[config.mk]
export PLATFORM = asap7
export DESIGN_NAME = char_display_sequencer
export DESIGN_NICKNAME = d
export VERILOG_FILES = /design/src/rtl/char_display_sequencer.sv
export SDC_FILE = /design/constraint.sdc
export NUM_CORES = 1
export LEC_CHECK = 0
export ABC_AREA = 0
export BUFFER_PORTS_ARGS = -buffer_cell BUFx4_ASAP7_75t_R
export CORE_UTILIZATION = 32
export CORNER = WC
export DETAILED_ROUTE_END_ITERATION = 8
export PLACE_DENSITY = 0.53
export SYNTH_ARGS = -nofsm -noshare
export SYNTH_HDL_FRONTEND = slang
export SYNTH_SLANG_ARGS = --single-unit
export TNS_END_PERCENT = 100
[constraint.sdc]
# times in ps, capacitances in fF
create_clock -name clk -period 1565 [get_ports clk]
set_clock_uncertainty 5 [all_clocks]
set_input_delay 156.5 -clock clk [delete_from_list [all_inputs] [get_ports clk]]
set_output_delay 156.5 -clock clk [all_outputs]
set_load 1 [all_outputs]
[src/rtl/char_display_sequencer.sv]
`default_nettype none
// ============================================================================
// Module   : char_display_sequencer
// Purpose  : 640x480 text-mode raster scanner; fetches character codes from a
//            text buffer, drives an 8x16 glyph ROM, and emits aligned VGA pins.
// Revision : 1.0 - initial release
// ============================================================================
module char_display_sequencer #(
    parameter int SCREEN_COLS       = 80,
    parameter int SCREEN_ROWS       = 30,
    parameter int CHAR_HORZ_PX_SIZE = 8,
    parameter int CHAR_VERT_PX_SIZE = 16,
    parameter int H_ACTIVE          = 640,
    parameter int H_FRONT           = 16,
    parameter int H_SYNC            = 96,
    parameter int H_BACK            = 48,
    parameter int V_ACTIVE          = 480,
    parameter int V_FRONT           = 10,
    parameter int V_SYNC            = 2,
    parameter int V_BACK            = 33,
    parameter int ADDR_W            = $clog2(SCREEN_COLS*SCREEN_ROWS)
) (
    input  logic                                 clk,
    input  logic                                 rst,
    input  logic                                 pix_en,
    output logic [ADDR_W-1:0]                    buf_addr,
    input  logic [7:0]                           buf_data,
    output logic [7:0]                           rom_char_code,
    output logic [$clog2(CHAR_HORZ_PX_SIZE)-1:0] rom_char_hpos,
    output logic [$clog2(CHAR_VERT_PX_SIZE)-1:0] rom_char_vpos,
    input  logic                                 rom_char_pixel,
    output logic                                 pix_out,
    output logic                                 de_out,
    output logic                                 hsync_n,
    output logic                                 vsync_n,
    output logic                                 frame_start
);

    localparam int c_h_total = H_ACTIVE + H_FRONT + H_SYNC + H_BACK;
    localparam int c_v_total = V_ACTIVE + V_FRONT + V_SYNC + V_BACK;
    localparam int c_h_w     = $clog2(c_h_total);
    localparam int c_v_w     = $clog2(c_v_total);
    localparam int c_hp_w    = $clog2(CHAR_HORZ_PX_SIZE);
    localparam int c_vp_w    = $clog2(CHAR_VERT_PX_SIZE);

    localparam logic [c_h_w-1:0] c_h_last     = c_h_w'(c_h_total - 1);
    localparam logic [c_v_w-1:0] c_v_last     = c_v_w'(c_v_total - 1);
    localparam logic [c_h_w-1:0] c_h_active   = c_h_w'(H_ACTIVE);
    localparam logic [c_v_w-1:0] c_v_active   = c_v_w'(V_ACTIVE);
    localparam logic [c_h_w-1:0] c_hs_start   = c_h_w'(H_ACTIVE + H_FRONT);
    localparam logic [c_h_w-1:0] c_hs_end     = c_h_w'(H_ACTIVE + H_FRONT + H_SYNC);
    localparam logic [c_v_w-1:0] c_vs_start   = c_v_w'(V_ACTIVE + V_FRONT);
    localparam logic [c_v_w-1:0] c_vs_end     = c_v_w'(V_ACTIVE + V_FRONT + V_SYNC);
    localparam logic [c_h_w-1:0] c_cols       = c_h_w'(SCREEN_COLS);
    localparam logic [c_v_w-1:0] c_rows       = c_v_w'(SCREEN_ROWS);

    // Stage 0: raster counters
    logic [c_h_w-1:0] r_h_cnt;
    logic [c_v_w-1:0] r_v_cnt;

    logic [c_h_w-1:0]  w_col;
    logic [c_v_w-1:0]  w_row;
    logic              w_active;
    logic              w_hs;
    logic              w_vs;
    logic              w_in_text;
    logic              w_first;
    logic [ADDR_W-1:0] w_addr;

    always_comb begin
        w_col     = r_h_cnt >> c_hp_w;
        w_row     = r_v_cnt >> c_vp_w;
        w_active  = (r_h_cnt < c_h_active) && (r_v_cnt < c_v_active);
        w_hs      = (r_h_cnt >= c_hs_start) && (r_h_cnt < c_hs_end);
        w_vs      = (r_v_cnt >= c_vs_start) && (r_v_cnt < c_vs_end);
        w_in_text = w_active && (w_col < c_cols) && (w_row < c_rows);
        w_first   = (r_h_cnt == '0) && (r_v_cnt == '0);
        // Row/col are below the screen limits whenever the address is used,
        // so narrowing them to ADDR_W loses nothing.
        w_addr    = ADDR_W'(w_row) * ADDR_W'(SCREEN_COLS) + ADDR_W'(w_col);
    end

    always_ff @(posedge clk) begin
        if (rst) begin
            r_h_cnt <= '0;
            r_v_cnt <= '0;
        end else if (pix_en) begin
            if (r_h_cnt == c_h_last) begin
                r_h_cnt <= '0;
                r_v_cnt <= (r_v_cnt == c_v_last) ? '0 : r_v_cnt + c_v_w'(1);
            end else begin
                r_h_cnt <= r_h_cnt + c_h_w'(1);
            end
        end
    end

    // Stages 1..3: buffer address, ROM inputs, registered pins
    logic [c_hp_w-1:0] r_s1_hpos;
    logic [c_vp_w-1:0] r_s1_vpos;
    logic              r_s1_in_text, r_s1_active, r_s1_hs, r_s1_vs, r_s1_first;
    logic              r_s2_in_text, r_s2_active, r_s2_hs, r_s2_vs, r_s2_first;

    always_ff @(posedge clk) begin
        if (rst) begin
            buf_addr      <= '0;
            r_s1_hpos     <= '0;
            r_s1_vpos     <= '0;
            r_s1_in_text  <= 1'b0;
            r_s1_active   <= 1'b0;
            r_s1_hs       <= 1'b0;
            r_s1_vs       <= 1'b0;
            r_s1_first    <= 1'b0;
            rom_char_code <= 8'h00;
            rom_char_hpos <= '0;
            rom_char_vpos <= '0;
            r_s2_in_text  <= 1'b0;
            r_s2_active   <= 1'b0;
            r_s2_hs       <= 1'b0;
            r_s2_vs       <= 1'b0;
            r_s2_first    <= 1'b0;
            pix_out       <= 1'b0;
            de_out        <= 1'b0;
            hsync_n       <= 1'b1;
            vsync_n       <= 1'b1;
            frame_start   <= 1'b0;
        end else begin
            // Single-clock pulse even when strobes are spaced apart
            frame_start <= pix_en & r_s2_first;
            if (pix_en) begin
                if (w_in_text) begin
                    buf_addr <= w_addr;
                end
                r_s1_hpos     <= r_h_cnt[c_hp_w-1:0];
                r_s1_vpos     <= r_v_cnt[c_vp_w-1:0];
                r_s1_in_text  <= w_in_text;
                r_s1_active   <= w_active;
                r_s1_hs       <= w_hs;
                r_s1_vs       <= w_vs;
                r_s1_first    <= w_first;

                rom_char_code <= r_s1_in_text ? buf_data : 8'h00;
                rom_char_hpos <= r_s1_hpos;
                rom_char_vpos <= r_s1_vpos;
                r_s2_in_text  <= r_s1_in_text;
                r_s2_active   <= r_s1_active;
                r_s2_hs       <= r_s1_hs;
                r_s2_vs       <= r_s1_vs;
                r_s2_first    <= r_s1_first;

                pix_out       <= rom_char_pixel & r_s2_in_text;
                de_out        <= r_s2_active;
                hsync_n       <= ~r_s2_hs;
                vsync_n       <= ~r_s2_vs;
            end
        end
    end

endmodule
`default_nettype wire

After elaboration in Yosys (flattened, before gate mapping)
Index checks and enable logic that the tools add are counted.
{"block": "word_totals", "reg_bits": 69, "latch_bits": 0, "ram_bits": 0, "romBits": 0, "inputBits": 12, "out_inout_bits": 32, "word_cells": 54, "n_memories": 0}
{"block": "classes", "n_addsub": 3, "n_mul": 1, "n_div": 0, "order_cmp": 8, "eq_ne": 2, "n_shift": 0, "n_mux": 3, "bitwise": 4, "n_reduce_logical": 10}
{"op": "$add 10x1->10 const B", "n": 2}
{"op": "$eq 10x10->1 const B", "n": 2}
{"op": "$logic_not 10->1", "n": 2}
{"op": "$lt 10x10->1 const B", "n": 2}
{"op": "$lt 10x9->1 const B", "n": 2}
{"op": "$mux 10", "n": 2}
{"op": "$add 12x7->12", "n": 1}
{"op": "$ge 10x10->1 const B", "n": 1}
{"op": "$ge 10x9->1 const B", "n": 1}
{"op": "$mul 6x3->8 const B", "n": 1}
{"op": "$mux 8", "n": 1}
{"op": "$lt 7x7->1 const B", "n": 1}
{"op": "$logic_and 1x1->1", "n": 6}
{"op": "$lt 6x5->1 const B", "n": 1}
{"op": "$reduce_and 2->1", "n": 2}
{"op": "$and 1x1->1", "n": 2}
{"op": "$not 1->1", "n": 2}

Depth between registers and ports, before layout
Gate-level depths: netlist of the first run.
{"block": "logic_depth", "ltp_word": 5, "ltp_mapped": 9, "ltp_nobuf": 9}

Worst setup path before layout of the first run
Ideal clock, no wire load.
{"block": "synth_timing", "kind": "register to register", "start": "reg r_v_cnt[6]", "end": "reg buf_addr[10]", "setup_time_ps": 29.1, "t_arrival_ps": 498.8, "required_ps": 1530.9, "path_slack_ps": 1032.1, "path_stages_with_launch": 9, "n_path_buf": 1, "period_less_slack_ps": 532.9, "path_cell_list": "DFFHQNx1 > BUFx2 > XOR2x2 > FAx1 > XNOR2x2 > XNOR2x2 > XNOR2x2 > AND3x1 > OA31x2"}
{"block": "synth_via", "elab_chain_cells": 5}
{"element": "start: declaration", "line": "59", "source": "logic [c_v_w-1:0] r_v_cnt;"}
{"element": "start signal: assignment", "line": "90", "source": "r_v_cnt <= (r_v_cnt == c_v_last) ? '0 : r_v_cnt + c_v_w'(1);"}
{"element": "parallel branches: the longest is 5 deep, another holds $add 12x7->12"}
{"element": "end signal: assignment", "line": "131", "source": "buf_addr <= w_addr;"}
{"element": "end: declaration", "line": "26", "source": "output logic [ADDR_W-1:0] buf_addr,"}
Parallel ways; which one is timed is not known.
A chain may end at the register's enable or synchronous reset.

Worst setup path in the final report of the first run
{"block": "layout_timing", "start": "reg r_v_cnt[7]", "end": "reg buf_addr[11]"}
Same word-level chain as after synthesis.

==> results of run 1 <==
per-stage QoR:
step	total power [mW]	hold WS [ps]	cell area (um^2)
after CTS	0.0779	85.8	55.1
after floorplan	0.0501	81.4	50.2
after global routing	0.0796	89.4	55.1
after global placement	0.0516	85.8	53.5
after detailed placement	0.0516	85.1	53.5
final	0.0772	85.5	55.1
registers in the layout (all words and copies together), names as in the netlist:
name           count
vsync_n            1
r_s1_hpos          3
r_s1_vs            1
r_s2_in_text       1
r_s2_vs            1
r_s1_hs            1
r_s1_in_text       1
frame_start        1
rom_char_hpos      3
pix_out            1
r_s2_first         1
rom_char_code      8
hsync_n            1
r_s1_vpos          4
r_v_cnt           10
rom_char_vpos      4
de_out             1
r_s2_hs            1
buf_addr          12
r_h_cnt           10
r_s1_first         1
final cells by class:
type | count | area, um^2 | share of cell area
sequential | 67 | 19.5 | 0.355
clock inverter | 3 | 0.248 | 0.00450
multi-input combinational | 227 | 24.4 | 0.443
inverter | 54 | 2.39 | 0.0434
clock buffer | 12 | 1.36 | 0.0246
timing repair buffer | 44 | 4.46 | 0.0810
tap | 92 | 2.68 | 0.0487
how the worst max path moves through the flow:
stage,start,endpoint,slack [ps],cells past startpoint
floorplan,r_v_cnt[6],buf_addr[10],1032,8
global placement,pix_en,r_v_cnt[3],875,6
detailed placement,pix_en,r_v_cnt[3],871,6
CTS,r_v_cnt[7],buf_addr[9],948,9
global route,r_v_cnt[7],buf_addr[11],927,9
finish,r_v_cnt[7],buf_addr[11],947,9
synth_stat cells (9+ instances only):
cell	n	area (um^2)
AND2x2	18	1.57
OA21x2	9	0.919
BUFx2	46	3.35
OA211x2	26	3.03
XNOR2x2	10	1.60
NAND2x1	39	3.41
OR2x2	11	0.962
OR4x1	10	1.02
INVx1	53	2.32
NOR2x1	16	1.40
DFFHQNx1	67	19.5
AND3x1	20	1.75
cells by family after synthesis:
kind of cell	count (synthesis)	share of synthesized area
AO/OA/AOI/OAI	64	0.151
XOR/XNOR	20	0.0645
adder cells (fa/ha/maj)	4	0.0148
buffers and inverters	105	0.124
flip-flops	67	0.390
AND/OR/NAND/NOR	139	0.256
layer usage:
metal / wire [um] / up-vias
M1: - / 1281
M2: 364 / 1618
M3: 377 / 114
M4: 45 / 39
M5: 44 / 0
M6: 0 / 0
M7: 0 / -
power by group:
group	switching (mW)	internal, mW	leakage, nW
clock	0.0146	0.0127	26.8
sequential	0.000662	0.0412	178
combinational	0.00333	0.00399	533
critical path: stages, from the launching register on:
cell      delay, ps
DFFHQNx1        151
XNOR2x2          88
OR2x2            39
INVx1            19
FAx1             45
XNOR2x2          57
XNOR2x2          54
XNOR2x2          52
AND3x1           41
AO221x1          43
==> run summary, run 1 <==
Outcome -> completed
Global Route Usage Sum -> 0.0504
Crit-path max FO -> 12
Highest-count cells in the layout ignoring fill and taps -> DFFHQNx1, INVx1, BUFx4, NAND2x1, OA211x2
Crit. End Element -> flop
Htree depth -> 3
Hold wc startpoint -> r_s2_first
Commonest non-fill, non-tap cell in the layout -> DFFHQNx1
Buffers on Ports -> 43
Area delta synth->final -> 9.80%
Number of synthesized register bits -> 67
Setup CP Type -> reg2reg
Hold EP -> frame_start
Routability-driven placement congestion ratio -> 0.520
Slew Limit Fails -> 0
Io pins -> 44
Rel. slew slack -> 0.431
M4 Use GR -> 0.0162
DR vias -> 3052
DP Wirelength -> 569 um
Die extent in x -> 14.5 um
Post-CTS Setup Repair Bufs -> 0
Critical path arrival -> 684 ps
First-pass GRT wire length -> 1350 um
Later-pin clock latency in the skew report -> 92 ps
Crit path launch type -> flop
# hold bufs at CTS -> 0
Flop2flop setup slack -> 947 ps
CTS tree -> done
Max_cap viols -> 0
RSZ-0062 raised after global routing -> false
Layout Cells excl Fill -> 499
Synth Cell Area -> 50.2 um^2
Mean area per synthesized cell -> 0.126 um^2
Drt drc -> 0
Post-Syn Instances -> 399
Die height -> 14.5 um
GR peak layer -> M2
Fin worst setup slack -> 947 ps
Layout cell share with drive strength beyond 1 -> 0.369
Clock transition at path regs -> 34 ps
Yosys warns -> 1
Synth cell types -> 35
Ant. Diodes -> 0
Place WS -> 871 ps
Clk sink count -> 67
# rows -> 46
Achievable frequency -> 1.62 GHz
R2R depth -> 9
WL per Instance -> 1.67 um
VDD IR max -> 0.385 mV
TritonCTS buffer count -> 9
Hold path cells -> 2
DIE AREA -> 211 um^2
Clock tree buffer depth -> 2
WP data required -> 1631 ps
Number of global-route vias before repair -> 2955
Placed cell count -> 484
Largest net degree at the start of global routing -> 45
Critical R2R Launch -> r_v_cnt[7]
Fillers -> 767
P_leak -> 738 nW
Layout Utilization -> 0.355
CTS resizes -> 0
FFs w/ async S/R, synth -> 0
Iteration-0 DRC Markers -> 64
Register area share after synthesis -> 0.390
Congestion Overflow GR -> 0
Syn nets -> 414
Root buf cell -> BUFx4
First-pass iteration count of the detailed router -> 2
Initial Utilization -> 0.324
Final WL -> 831 um
Most used flip-flop cell after synthesis -> DFFHQNx1
Critical register-to-register path endpoint -> buf_addr[11]
Placeable Area -> 155 um^2
M3 Use GR -> 0.0916
Nets -> 418
Antenna viol nets, final -> 0
Fin. Hold Viols -> 0
Endpoints failing setup -> 0
Final Cycle Share -> 0.395
Worst hold-check path type -> reg2reg
Setup_tns -> 0 ps
Pin slew with the least headroom to its limit -> 182 ps
Tmin final -> 618 ps
DR vias/cell -> 6.12
Global routing usage on M2 -> 0.110
Cell area power density -> 1400 mW/mm^2
No activity file was read; power rests on OpenSTA's default activity.
==> run 2, diff against run 1 <==
clock period = 650 ps   (was 1565 ps; I/O delays follow)
==> run summary, run 2 (synthesis gave the netlist of run 1 again) <==
DR vias/cell -> 6.18
Final WL -> 831 um
Crit-path max FO -> 6
Htree depth -> 3
Worst Path Buf+Inv -> 1
Tmin final -> 530 ps
Setup CP Type -> reg2reg
Area delta synth->final -> 11.7%
Routability-driven placement congestion ratio -> 0.511
# rows -> 46
Io pins -> 44
Place WS -> 122 ps
Crit path launch type -> flop
Drt drc -> 0
R2R depth -> 9
CTS tree -> done
P_leak -> 759 nW
Area after DPL -> 53.9 um^2
Endpoints failing setup -> 0
Crit. End Element -> flop
Die extent in x -> 14.5 um
Commonest non-fill, non-tap cell in the layout -> DFFHQNx1
Critical R2R Launch -> r_v_cnt[6]
Cell area power density -> 3590 mW/mm^2
Antenna viol nets, final -> 0
Flop2flop setup slack -> 120 ps
CP max-delay cell -> DFFHQNx1
TritonCTS buffer count -> 9
Hold path cells -> 2
Post-CTS Setup Repair Bufs -> 0
Top Family by Delay on Critical Path -> XOR/XNOR gates
Max_cap viols -> 0
RSZ-0062 raised after global routing -> false
VDD IR max -> 1.20 mV
Later-pin clock latency in the skew report -> 94 ps
Slew Limit Fails -> 0
First-pass GRT wire length -> 1400 um
DP Wirelength -> 577 um
Critical path arrival -> 596 ps
Highest-count cells in the layout ignoring fill and taps -> DFFHQNx1, INVx1, BUFx4, NAND2x1, OA211x2
Slowest Stage Delay on Critical Path -> 110 ps
Initial Utilization -> 0.324
Clock tree buffer depth -> 2
WP depth -> 9
Largest register FFs -> 12
Final Cycle Share -> 0.815
Most frequent CP cell -> XNOR2x2
Clock transition at path regs -> 34 ps
Global Route Usage Sum -> 0.0514
CTS resizes -> 0
Die height -> 14.5 um
Largest net degree at the start of global routing -> 46
Largest registers -> buf_addr: 12 flops, r_h_cnt: 10 flops, r_v_cnt: 10 flops
Worst hold-check path type -> in2reg
Hold_ws -> 10.7 ps
Achievable frequency -> 1.89 GHz
Clk sink count -> 67
Hold EP -> buf_addr[9]
Placeable Area -> 155 um^2
WL per Instance -> 1.64 um
Nets -> 424
Design Area, Final -> 56.0 um^2
Fin. Hold Viols -> 0
Rel. slew slack -> 0.325
Fin worst setup slack -> 120 ps
Congestion Overflow GR -> 0
DR vias -> 3126
DIE AREA -> 211 um^2
Buffers on Ports -> 43
# hold bufs at CTS -> 0
Critical register-to-register path endpoint -> buf_addr[11]
Root buf cell -> BUFx4
Layout cell share with drive strength beyond 1 -> 0.379
CP cell instances -> OR2x2, OR2x2, INVx1, FAx1, XNOR2x2, XNOR2x2, XNOR2x2, AND3x1, AO221x1
Number of global-route vias before repair -> 3060
Iteration-0 DRC Markers -> 52
Hold wc startpoint -> rst
Top reg by flops -> buf_addr
Setup_tns -> 0 ps
First-pass iteration count of the detailed router -> 4
WP data required -> 717 ps
Outcome -> completed
Pin slew with the least headroom to its limit -> 216 ps
Ant. Diodes -> 0
-- run 2: changes by cell type in the layout (fill, tap and decap cells not counted) --
cell	previous run	this run
BUFx4f	2	0
INVx6	0	1
BUFx24	0	1
INVx3	2	1
BUFx2	1	8
BUFx10	1	2
-- run 2: power breakdown --
group | total [mW] | internal [mW] | switching (mW)
combinational | 0.0183 | 0.00975 | 0.00804
clock | 0.0817 | 0.0449 | 0.0367
sequential | 0.101 | 0.0992 | 0.00161
total | 0.201 | 0.154 | 0.0464
-- run 2: how the worst max path moves through the flow --
stage | slack, ps | from | to
3_3_place_gp | 132 | r_v_cnt[6] | buf_addr[10]
2_1_floorplan | 117 | r_v_cnt[6] | buf_addr[10]
4_1_cts | 120 | r_v_cnt[6] | buf_addr[11]
5_1_grt | 106 | r_v_cnt[6] | buf_addr[11]
3_5_place_dp | 122 | r_v_cnt[6] | buf_addr[11]
6_report | 120 | r_v_cnt[6] | buf_addr[11]
-- run 2: final cells by class --
cell class	count	area, um^2
clock inverter	3	0.292
tap	92	2.68
sequential	67	19.5
inverter	54	2.39
timing repair buffer	50	4.90
multi-input combinational	227	24.4
clock buffer	13	1.84
fill	763	98.9
-- run 2: layer usage --
metal | track usage | wire length (um) | vias up
M5 | 0.0299 | 41 | 0
M7 | 0 | 0 | -
M6 | 0 | 0 | 0
M4 | 0.0141 | 39 | 37
M3 | 0.0964 | 395 | 100
M1 | - | - | 1296
M2 | 0.112 | 354 | 1693
-- run 2: per-stage QoR --
| step | cells | util | power (mW) |
|---|---|---|---|
| after floorplan | 399 | - | 0.120 |
| after global placement | 490 | 0.348 | 0.123 |
| after detailed placement | 490 | 0.348 | 0.123 |
| after CTS | 506 | 0.362 | 0.203 |
| after global routing | 506 | 0.362 | 0.207 |
| final | 506 | 0.362 | 0.201 |
==> run 3, diff against run 2 <==
clock period = 535 ps   (was 650 ps; I/O delays follow)
==> run summary, run 3 (synthesis gave the netlist of run 1 again) <==
CTS tree -> done
Buffers on Ports -> 43
Outcome -> completed
VDD IR max -> 1.08 mV
Io pins -> 44
Max_cap viols -> 0
Final WL -> 832 um
Tmin final -> 516 ps
P_leak -> 778 nW
Area delta synth->final -> 13.5%
Worst hold-check path type -> in2reg
# hold bufs at CTS -> 0
Antenna viol nets, final -> 0
Setup CP Type -> reg2reg
Final Cycle Share -> 0.965
Clk sink count -> 67
Routability-driven placement congestion ratio -> 0.523
Commonest non-fill, non-tap cell in the layout -> DFFHQNx1
Layout cell share with drive strength beyond 1 -> 0.403
DP Wirelength -> 602 um
Congestion Overflow GR -> 0
Drt drc -> 0
RSZ-0062 raised after global routing -> false
Clock transition at path regs -> 31 ps
Highest-count cells in the layout ignoring fill and taps -> DFFHQNx1, BUFx4, INVx1, NAND2x1, OA211x2
First-pass iteration count of the detailed router -> 3
Slew Limit Fails -> 0
Initial Utilization -> 0.324
Ant. Diodes -> 0
Endpoints failing setup -> 0
Achievable frequency -> 1.94 GHz
Die height -> 14.5 um
Pin slew with the least headroom to its limit -> 183 ps
M4 WL -> 41 um
Rel. slew slack -> 0.428
WP data required -> 596 ps
# rows -> 46
Critical path arrival -> 577 ps
Nets -> 439
Die extent in x -> 14.5 um
Overall Power -> 235 uW
Cell area power density -> 4120 mW/mm^2
Root buf cell -> BUFx4
Crit. End Element -> flop
DR vias -> 3115
Crit path launch type -> flop
Fillers -> 764
TritonCTS buffer count -> 9
Crit-path max FO -> 11
WL per Instance -> 1.60 um
Later-pin clock latency in the skew report -> 91 ps
M2 Wirelength -> 360 um
Top reg by flops -> buf_addr
Layout Utilization -> 0.368
DIE AREA -> 211 um^2
DR vias/cell -> 5.98
Number of global-route vias before repair -> 3043
Iteration-0 DRC Markers -> 24
Largest registers -> buf_addr: 12 flops, r_h_cnt: 10 flops, r_v_cnt: 10 flops
Htree depth -> 3
M3 WL -> 385 um
Fin. Hold Viols -> 0
Largest net degree at the start of global routing -> 44
Hold_ws -> 3.80 ps
Clock tree buffer depth -> 2
Setup_tns -> 0 ps
Largest register FFs -> 12
First-pass GRT wire length -> 1370 um
Global Route Usage Sum -> 0.0507
Placeable Area -> 155 um^2
==> run 3: changes by cell type in the layout (fill, tap and decap cells not counted) <==
cell,previous run,this run
BUFx4f,0,2
BUFx10,2,0
INVx2,2,3
BUFx3,0,2
INVx6,1,0
INVx1,52,51
BUFx2,8,22
==> run 3: path summary, 6_finish.rpt <==
path              startpoint     endpoint  slack [ps]  depth (start not counted)
setup / recovery  r_v_cnt[7]  buf_addr[9]          19                          8
hold / removal           rst  buf_addr[9]           4                          2
setup reg to reg  r_v_cnt[7]  buf_addr[9]          19                          8
hold reg to reg   r_s2_first  frame_start          81                          2
==> run 3: what timing repair did <==
action,4_1_cts,5_1_grt
setup buffers,0,2
gates resized for setup,0,1
setup endpoints to repair,0,2
==> run 3: critical path, cell delays in order, from the launching register on <==
cell and delay [ps]:
DFFHQNx1 88, BUFx2 62, NOR2x1 35, FAx1 58, XNOR2x2 71, XNOR2x2 40, XNOR2x2 52, XNOR2x2 59
AOI211x1 22
==> run 3: cell type report <==
| class | instances | area [um^2] | share of cell area |
|---|---|---|---|
| clock buffers | 14 | 1.74 | 0.0305 |
| clock inverters | 2 | 0.175 | 0.00307 |
| inverters | 54 | 2.41 | 0.0422 |
| multi-input cells | 227 | 24.4 | 0.428 |
| flip-flops and latches | 67 | 19.5 | 0.343 |
| well taps | 92 | 2.68 | 0.0471 |
| repair buffers | 65 | 6.02 | 0.106 |
==> run 3: power breakdown <==
part	total [mW]	internal, mW	switching, mW
combinational	0.0226	0.0120	0.0101
clock	0.0896	0.0479	0.0416
sequential	0.123	0.121	0.00179
total	0.235	0.181	0.0534
==> run 3: layer usage <==
| metal | vias to the layer above | track usage | part of all wire |
|---|---|---|---|
| M7 | - | 0 | 0 |
| M6 | 0 | 0 | 0 |
| M5 | 0 | 0.0301 | 0.053 |
| M4 | 41 | 0.0140 | 0.049 |
| M3 | 103 | 0.0944 | 0.46 |
| M2 | 1645 | 0.111 | 0.43 |
| M1 | 1326 | - | - |
==> run 3: metrics by stage <==
stage,cells,setup slack [ps],area (um^2)
2_1_floorplan,399,2.07,50.2
3_3_place_gp,503,20.2,54.9
3_5_place_dp,503,13.0,54.9
4_1_cts,519,9.03,56.8
5_1_grt,521,2.73,56.9
6_report,521,18.8,56.9
